$ cat config.mk
export PLATFORM = asap7
export DESIGN_NAME = multicycle_ctrl
export DESIGN_NICKNAME = d
export VERILOG_FILES = /design/src/rtl/multicycle_ctrl.sv
export SDC_FILE = /design/constraint.sdc
export NUM_CORES = 1
export LEC_CHECK = 0
export BUFFER_PORTS_ARGS = -buffer_cell BUFx4_ASAP7_75t_R
export CAP_MARGIN = 10
export CORE_MARGIN = 1
export CORE_UTILIZATION = 36
export CORNER = BC
export CTS_CLUSTER_SIZE = 12
export DETAILED_ROUTE_END_ITERATION = 12
export SLEW_MARGIN = 15
export SYNTH_ARGS = -nofsm -noshare
export SYNTH_HDL_FRONTEND = slang
export SYNTH_SLANG_ARGS = --single-unit
$ cat constraint.sdc
# times in ps, capacitances in fF
create_clock -name clk -period 390 [get_ports clk]
set_input_delay 19.5 -clock clk [delete_from_list [all_inputs] [get_ports clk]]
set_output_delay 19.5 -clock clk [all_outputs]
set_load 2 [all_outputs]
$ cat src/rtl/multicycle_ctrl.sv
// multicycle_ctrl: Moore sequencer for the multicycle RISC-V datapath with memory wait states and an illegal-instruction trap.
module multicycle_ctrl #(
   parameter int MEM_WAIT = 0
) (
   input  logic       clk,
   input  logic       reset,
   input  logic [6:0] opcode,
   input  logic [2:0] funct3,
   output logic       pcupdate,
   output logic       irwrite,
   output logic       adrsrc,
   output logic       memread,
   output logic       memwrite,
   output logic       regwrite,
   output logic [1:0] alusrca,
   output logic [1:0] alusrcb,
   output logic [1:0] aluop,
   output logic [1:0] resultsrc,
   output logic       branch,
   output logic [2:0] branch_cond,
   output logic       retire,
   output logic       illegal
);
   typedef enum logic [3:0] {
      FETCH, DECODE, MEMADR, MEMREAD, MEMWB, MEMWRITE, EXECR,
      EXECI, ALUWB, BRANCH, JAL, JALR, LUI, TRAP
   } state_t;
   state_t     state_q, state_d;
   logic [3:0] cnt_q, cnt_d;
   logic       last, waiting, bad_br;
   logic       pcu, irw, rw, mw, ret;
   assign last    = cnt_q == 4'(MEM_WAIT);
   assign waiting = state_q inside {FETCH, MEMREAD, MEMWRITE};
   assign cnt_d   = (waiting && !last) ? cnt_q + 4'd1 : 4'd0;
   assign bad_br  = funct3[2:1] == 2'b01;
   always_ff @(posedge clk or posedge reset)
      if (reset) begin
         state_q <= FETCH;
         cnt_q   <= '0;
      end else begin
         state_q <= state_d;
         cnt_q   <= cnt_d;
      end
   always_comb begin
      state_d   = state_q;
      pcu       = 1'b0;
      irw       = 1'b0;
      rw        = 1'b0;
      mw        = 1'b0;
      ret       = 1'b0;
      adrsrc    = 1'b0;
      memread   = 1'b0;
      alusrca   = 2'b00;
      alusrcb   = 2'b00;
      aluop     = 2'b00;
      resultsrc = 2'b00;
      branch    = 1'b0;
      illegal   = 1'b0;
      case (state_q)
         FETCH: begin
            memread   = 1'b1;
            alusrcb   = 2'b10;
            resultsrc = 2'b10;
            pcu       = last;
            irw       = last;
            state_d   = last ? DECODE : FETCH;
         end
         DECODE: begin
            alusrca = 2'b01;
            alusrcb = 2'b01;
            case (opcode)
               7'b0000011, 7'b0100011: state_d = MEMADR;
               7'b0110011:             state_d = EXECR;
               7'b0010011:             state_d = EXECI;
               7'b0010111:             state_d = ALUWB;
               7'b0110111:             state_d = LUI;
               7'b1101111:             state_d = JAL;
               7'b1100111:             state_d = JALR;
               7'b1100011:             state_d = BRANCH;
               default:                state_d = TRAP;
            endcase
         end
         MEMADR: begin
            alusrca = 2'b10;
            alusrcb = 2'b01;
            state_d = opcode[5] ? MEMWRITE : MEMREAD;
         end
         MEMREAD: begin
            adrsrc  = 1'b1;
            memread = 1'b1;
            state_d = last ? MEMWB : MEMREAD;
         end
         MEMWB: begin
            resultsrc = 2'b01;
            rw        = 1'b1;
            ret       = 1'b1;
            state_d   = FETCH;
         end
         MEMWRITE: begin
            adrsrc  = 1'b1;
            mw      = 1'b1;
            ret     = last;
            state_d = last ? FETCH : MEMWRITE;
         end
         EXECR: begin
            alusrca = 2'b10;
            aluop   = 2'b10;
            state_d = ALUWB;
         end
         EXECI: begin
            alusrca = 2'b10;
            alusrcb = 2'b01;
            aluop   = 2'b10;
            state_d = ALUWB;
         end
         LUI: begin
            alusrcb = 2'b01;
            aluop   = 2'b11;
            state_d = ALUWB;
         end
         ALUWB: begin
            rw      = 1'b1;
            ret     = 1'b1;
            state_d = FETCH;
         end
         // funct3 010/011 are not branches: trap without evaluating or retiring
         BRANCH: begin
            alusrca = 2'b10;
            aluop   = 2'b01;
            branch  = !bad_br;
            ret     = !bad_br;
            state_d = bad_br ? TRAP : FETCH;
         end
         JALR: begin
            alusrca = 2'b10;
            alusrcb = 2'b01;
            state_d = JAL;
         end
         JAL: begin
            alusrca = 2'b01;
            alusrcb = 2'b10;
            pcu     = 1'b1;
            state_d = ALUWB;
         end
         TRAP:    illegal = 1'b1;
         default: state_d = FETCH;
      endcase
   end
   assign branch_cond = branch ? funct3 : 3'b000;
   // reset is async, so the architectural enables are gated combinationally to drop at once
   assign pcupdate = pcu & ~reset;
   assign irwrite  = irw & ~reset;
   assign regwrite = rw & ~reset;
   assign memwrite = mw & ~reset;
   assign retire   = ret & ~reset;
endmodule
-- After elaboration in Yosys (flattened, before gate mapping)
Cells that the tools add are included.
- bits in registers: 8
- logic and storage cells: 70
- $add $sub $neg: 1
- equality and inequality tests: 23
- muxes and demuxes: 22
- bitwise operators: 6
- reduce and logical (&&, ||, !) cells: 16
- operator list (kind ; number):
    one-hot mux 4 bit (9 select lines) ; 1
    one-hot mux 4 bit (8 select lines) ; 1
    equality test 4 bit, second input constant ; 6
    equality test 7 x 6 -> 1 bit, second input constant ; 3
    equality test 7 bit, second input constant ; 3
    equality test 4 x 3 -> 1 bit, second input constant ; 4
    equality test 7 x 5 -> 1 bit, second input constant ; 2
    OR reduction 2 bit ; 7
    2-to-1 mux 3 bit ; 4
    one-hot mux 2 bit (2 select lines) ; 3
    OR reduction 5 bit ; 2
    equality test 4 x 2 -> 1 bit, second input constant ; 2
    logical NOT 4 bit ; 2
    2-to-1 mux 1 bit ; 8
    2-to-1 mux 4 bit ; 2
    equality test 7 x 2 -> 1 bit, second input constant ; 1
    one-hot mux 2 bit (3 select lines) ; 1
    AND 1 bit ; 5
    adder 4 x 1 -> 4 bit, second input constant ; 1
    equality test 4 x 1 -> 1 bit, second input constant ; 1
    OR reduction 4 bit ; 1
    one-hot mux 1 bit (3 select lines) ; 1
    nonzero test 3 bit ; 1
    equality test 2 x 1 -> 1 bit, second input constant ; 1
    4 further kinds ; 5

-- Depth between registers and ports, before layout
Gate-level depths: netlist of run 1.
- depth in word-level cells: 4
- depth in mapped cells: 6

-- Worst setup path after synthesis of run 1
Ideal clock, no wire load.
- kind: flip-flop to output port
- start point: register cnt_q[0]
- end point: output pcupdate
- data arrival time: 142.5 ps
- setup slack: 228.0 ps
- stages on the path, launching flop included: 5
- buffers on the path: 0
- path through: DFFASRHQNx1 -> AND4x2 -> AND3x1 -> AO21x1 -> AND4x1
- cells in the longest elaborated chain, start to end: 3
- ends and longest elaborated chain (item ; line ; source):
    from (decl) ; 29 ; logic [3:0] cnt_q, cnt_d;
    from (signal assigned) ; 42 ; cnt_q <= cnt_d;
    logical NOT 4 bit ; 32 ; assign last = cnt_q == 4'(MEM_WAIT);
    one-hot mux 1 bit (2 select lines) ; 59 ; case (state_q)
    AND 1 bit ; 151 ; assign pcupdate = pcu & ~reset;
    to (decl) ; 9 ; output logic pcupdate,
Every way passes these cells.

-- Worst setup path in the final report of run 1
- start point: register state_q[3]
- end point: output retire
- cells in the longest elaborated chain, start to end: 4
- ends and longest elaborated chain (item ; line ; source):
    from (decl) ; 28 ; state_t state_q, state_d;
    from (signal assigned) ; 41 ; state_q <= state_d;
    equality test 4 bit or equality test 4 x 3 -> 1 bit (tied branches) ; 59 ;
    OR reduction 2 bit (no source line) ; -- ;
    one-hot mux 1 bit (3 select lines) (*) ; 59 ;
    AND 1 bit (*) ; 155 ; assign retire = ret & ~reset;
    to (decl) ; 21 ; output logic retire,
Every way passes the cells marked *; elsewhere a longest branch is shown, timed or not.

==> impl_metrics.env, run 1 <==
export IMPL_cp_cell_sequence="NOR2x1 -> AND3x1 -> OA21x2 -> AO21x1 -> AO21x2 -> BUFx4"
export IMPL_cp_required_ps=371
export IMPL_endpoint="retire"
export IMPL_tightest_slew_ps=114.9
export IMPL_htree_levels=1
export IMPL_ir_drop_mv=3.452
export IMPL_maxSlewViolCount=0
export IMPL_p_per_area_nw_per_um2=17200
export IMPL_yosysWarnings=1
export IMPL_finalClockSkew_ps=1.652
export IMPL_postCtsHoldBufs=0
export IMPL_gp_congestion=0.4941
export IMPL_setup_viol=0
export IMPL_drc=0
export IMPL_row_count=22
export IMPL_end_kind="output port"
export IMPL_fin_hold_ws_ps=11.45
export IMPL_finalHoldViolCount=0
export IMPL_core_um2=36.25
export IMPL_portBuffers=31
export IMPL_die_area_um2=66.26
export IMPL_ff2ff_path_depth=5
export IMPL_ys_ff_latch=8
export IMPL_first_pass_iters=2
export IMPL_rsz0062_at_grt="false"
export IMPL_cp_num_buf_inv=1
export IMPL_r2r_end="cnt_q[2]"
export IMPL_wl_um=295
export IMPL_final_nets=168
export IMPL_cts_clk_slew_worst_paths_ps=11
export IMPL_critical_path_slowest_cell="DFFASRHQNx1"
export IMPL_r2r_start="state_q[2]"
export IMPL_path_max_fanout=20
export IMPL_finalCritPeriodShare_pct=64.71
export IMPL_synthCells=121
export IMPL_max_clock_freq_mhz=3962
export IMPL_clock_path_buffers=2
export IMPL_post_drt_wl_per_cell_um=1.490
export IMPL_grt_util_m2_pct=13.27
export IMPL_yosysSeqAreaShare_pct=22.34
export IMPL_worst_path_stages=6
export IMPL_critPathLaunch="state_q[3]"
export IMPL_fin_crit_ps=252.4
export IMPL_dpl_hpwl_um=235.4
export IMPL_hold_class="in2async"
export IMPL_io_pin_count=32
export IMPL_viasPerCell=5.944
export IMPL_arrival_ps=233
export IMPL_layout_drive_gt1_share_pct=40.91
export IMPL_m4_usage_pct=2.601
export IMPL_drv_cap=0
export IMPL_setup_tns_ps=0
export IMPL_grt_first_pass_wirelength_um=500
export IMPL_status="finished, final reports clean"
export IMPL_p_total_mw=0.3054
export IMPL_grt_overflow_total=0
export IMPL_relSlewSlack_pct=64.10
export IMPL_die_w_um=8.140
export IMPL_start_util_pct=37.45
export IMPL_synth_area_per_cell_um2=0.1122
export IMPL_post_cts_resized=0
export IMPL_grt_pass1_vias=1101
export IMPL_vias=1177
export IMPL_tritoncts="built"
export IMPL_fill_cells=247
export IMPL_dieHeight_um=8.140
export IMPL_drtIter0Drc=55
export IMPL_rrSetupSlack_ps=185
export IMPL_grt_busiest_layer="M2"
export IMPL_syn_area_um2=13.57
export IMPL_ant_nets=0
export IMPL_cts_sinks=8
export IMPL_grt_max_degree=21
export IMPL_area_growth_syn_to_layout_pct=30.83
export IMPL_critPathLaunchType="register"
export IMPL_ys_types=29
export IMPL_use_m3_pct=10.60
export IMPL_cts_buffers=3
export IMPL_ctsRootBufferMaster="BUFx2"
export IMPL_path_delay_family="flip-flops"
export IMPL_critical_path_class="reg2out"
export IMPL_p_leak_nw=10.50
export IMPL_post_cts_setup_buffer_count=0
export IMPL_diodes=0
export IMPL_worstSkewPairLatency_ps=28
export IMPL_critPathMaxStageDelay_ps=88
export IMPL_track_usage_pct=5.645
==> layout make-up <==
type	instances	area, µm²	area share, %
repair buffers	31	3.164	17.82
clock buffers	3	0.2187	1.232
tie cells	8	0.3499	1.970
inverters	11	0.5395	3.038
multi-input cells	93	9.171	51.64
well taps	44	1.283	7.225
flip-flops and latches	8	3.033	17.08
==> synthesized netlist by cell type (all sizes together) <==
cell type / number / share of area [%]
XOR2: 5 / 6.0
NOR2: 5 / 3.2
OR3: 6 / 3.9
AO22: 1 / 1.1
OAI21: 5 / 4.3
AND4: 7 / 5.4
AO21: 17 / 11
OR2: 1 / 0.64
DFFASRHQN: 8 / 22
NAND2: 6 / 3.9
BUF: 8 / 5.8
OA211: 1 / 0.86
AO222: 1 / 1.3
AND2: 12 / 7.7
INV: 11 / 4.0
OA21: 2 / 1.5
AO32: 2 / 1.7
TIEHI: 1 / 0.32
AOI21: 3 / 2.6
AND3: 19 / 12
==> through the flow <==
step	cell area (µm²)	setup slack [ps]	cells	utilization, %
4_1_cts	17.76	137.3	198	48.99
3_3_place_gp	17.54	170.6	195	48.39
5_1_grt	17.76	129.5	198	48.99
6_report	17.76	137.6	198	48.99
2_1_floorplan	13.88	228.0	128	-
3_5_place_dp	17.54	168.5	195	48.39
==> layout by cell type (no fill, tap or decap), types with 2 or more instances in the layout <==
cell type	n
AND2x2	12
AND3x1	18
AND4x1	6
AO21x1	15
AO21x2	2
AO32x1	2
AOI21x1	3
BUFx2	3
BUFx4	31
DFFASRHQNx1	8
INVx1	8
INVx2	2
NAND2x1	6
NOR2x1	5
OA21x2	2
OAI21x1	5
OR3x1	6
TIEHIx1	8
XOR2x2	4
==> registers in the layout, indices dropped and copies added (netlist names) <==
name     cells
cnt_q        4
state_q      4
==> metal layers <==
metal / wire length (µm) / part of all wire (%) / up-vias
M3: 136 / 46 / 68
M4: 32 / 11 / 8
M2: 120 / 41 / 622
M6: 0 / 0 / 0
M5: 6 / 2.0 / 0
M1: - / - / 479
M7: 0 / 0 / -
==> how the worst min path moves through the flow <==
| stage | startpoint | end | slack [ps] | cells past startpoint |
|---|---|---|---|---|
| 2_1_floorplan | reset | cnt_q[0] | 19 | 1 |
| 3_3_place_gp | reset | cnt_q[1] | 41 | 2 |
| 3_5_place_dp | reset | cnt_q[2] | 42 | 2 |
| 4_1_cts | reset | cnt_q[2] | 12 | 2 |
| 5_1_grt | reset | cnt_q[2] | 11 | 2 |
| 6_report | reset | cnt_q[2] | 11 | 2 |
==> cell families (layout without fill, tap and decap cells) <==
| family | count (synthesis) | in the layout | share of synthesized area (%) |
|---|---|---|---|
| buf+inv | 19 | 45 | 9.774 |
| other cells | 1 | 8 | 0.3222 |
| compound gates | 32 | 32 | 24.49 |
| flops | 8 | 8 | 22.34 |
| simple gates | 56 | 56 | 37.06 |
| xor+xnor | 5 | 5 | 6.015 |
==> where the power goes <==
group	internal, mW	total (mW)	switching (mW)
Combinational	0.132	0.221	0.0891
Clock	0.0103	0.0203	0.00997
Sequential	0.0307	0.0644	0.0337
Total	0.173	0.305	0.133
No activity file was read; power rests on OpenSTA's default activity.
==> run 2, diff against run 1 <==
clock period = 235 ps   (was 390 ps; I/O delays follow)
==> impl_metrics.env, run 2 (same netlist as run 1, synthesis figures left out) <==
export IMPL_place_area_um2=17.89
export IMPL_max_clock_freq_mhz=4489
export IMPL_r2r_end="cnt_q[2]"
export IMPL_post_cts_setup_buffer_count=0
export IMPL_gp_congestion=0.4923
export IMPL_tritoncts="built"
export IMPL_path_max_fanout=12
export IMPL_final_common_cell="BUFx4"
export IMPL_drtIter0Drc=23
export IMPL_die_w_um=8.140
export IMPL_r2r_start="state_q[2]"
export IMPL_post_cts_resized=0
export IMPL_cts_clk_slew_worst_paths_ps=11
export IMPL_dpl_hpwl_um=260.6
export IMPL_dieHeight_um=8.140
export IMPL_htree_levels=1
export IMPL_grt_first_pass_wirelength_um=509
export IMPL_critical_path_class="reg2out"
export IMPL_fill_cells=225
export IMPL_status="finished, final reports clean"
export IMPL_cts_buffers=3
export IMPL_worstSkewPairLatency_ps=27
export IMPL_track_usage_pct=5.940
export IMPL_fin_hold_ws_ps=4.484
export IMPL_final_area_um2=18.11
export IMPL_finalHoldViolCount=0
export IMPL_arrival_ps=211
export IMPL_ant_nets=0
export IMPL_grt_overflow_total=0
export IMPL_cts_sinks=8
export IMPL_area_growth_syn_to_layout_pct=33.41
export IMPL_first_pass_iters=2
export IMPL_top_regs="cnt_q x4, state_q x4"
export IMPL_ctsRootBufferMaster="BUFx2"
export IMPL_p_leak_nw=10.90
export IMPL_die_area_um2=66.26
export IMPL_finalClockSkew_ps=1.480
export IMPL_tightest_slew_ps=76.39
export IMPL_start_util_pct=37.45
export IMPL_setup_viol=0
export IMPL_grt_max_degree=14
export IMPL_drc=0
export IMPL_rsz0062_at_grt="false"
export IMPL_critPathLaunchType="register"
export IMPL_fin_crit_ps=222.8
export IMPL_finalCritPeriodShare_pct=94.80
export IMPL_core_um2=36.25
export IMPL_final_nets=172
export IMPL_hold_class="in2async"
export IMPL_grt_pass1_vias=1072
export IMPL_clock_path_buffers=2
export IMPL_viasPerCell=5.896
export IMPL_drv_cap=0
export IMPL_p_per_area_nw_per_um2=28670
export IMPL_row_count=22
export IMPL_relSlewSlack_pct=76.13
export IMPL_post_drt_wl_per_cell_um=1.569
export IMPL_layout_drive_gt1_share_pct=42.41
export IMPL_io_pin_count=32
export IMPL_wl_um=317
export IMPL_vias=1191
export IMPL_setup_tns_ps=0
export IMPL_layout_common_cells="BUFx4, AND3x1, AO21x1, AND2x2"
export IMPL_portBuffers=31
export IMPL_maxSlewViolCount=0
export IMPL_postCtsHoldBufs=0
export IMPL_rrSetupSlack_ps=47
export IMPL_cp_required_ps=223
export IMPL_end_kind="output port"
export IMPL_diodes=0
export IMPL_ff2ff_path_depth=5
export IMPL_fin_util_pct=49.96
export IMPL_ir_drop_mv=5.428
export IMPL_p_total_mw=0.5191
## run 2: per-layer routing
layer | vias up | GRT usage [%] | routed length, µm
M2 | 622 | 12.71 | 119
M5 | 0 | 1.559 | 6
M7 | - | 0 | 0
M4 | 8 | 2.043 | 30
M6 | 0 | 0 | 0
M1 | 488 | - | -
M3 | 73 | 12.47 | 161
## run 2: worst max-delay path by stage
stage / startpoint / to / slack [ps]
finish: state_q[3] / retire / 12
global route: state_q[3] / retire / 6
CTS: state_q[3] / retire / 12
detailed placement: state_q[3] / retire / 43
global placement: state_q[3] / retire / 45
floorplan: state_q[1] / cnt_q[2] / 74
## run 2: final cells by class
type | count | area (µm²) | share of cell area (%)
timing repair buffer | 35 | 3.514 | 19.40
tie | 8 | 0.3499 | 1.932
clock buffer | 3 | 0.2187 | 1.208
multi-input combinational | 93 | 9.171 | 50.64
sequential | 8 | 3.033 | 16.75
tap | 44 | 1.283 | 7.085
inverter | 11 | 0.5395 | 2.979
## run 2: stage by stage
stage	worst slack, ps	instances
2_1_floorplan	73.90	128
3_3_place_gp	44.81	199
3_5_place_dp	43.20	199
4_1_cts	12.44	202
5_1_grt	6.010	202
6_report	12.22	202
## run 2: power by group
group	switching, mW	total [mW]	internal, mW
combinational	0.175	0.400	0.225
clock	0.0163	0.0333	0.0171
sequential	0.0345	0.0855	0.0510
total	0.226	0.519	0.293
## run 2: worst max-delay path: stages, from the launching register on
cell,delay [ps]
DFFASRHQNx1,72
NOR2x1,21
AND3x1,22
OA21x2,17
AO21x1,16
AO21x2,16
BUFx4,19
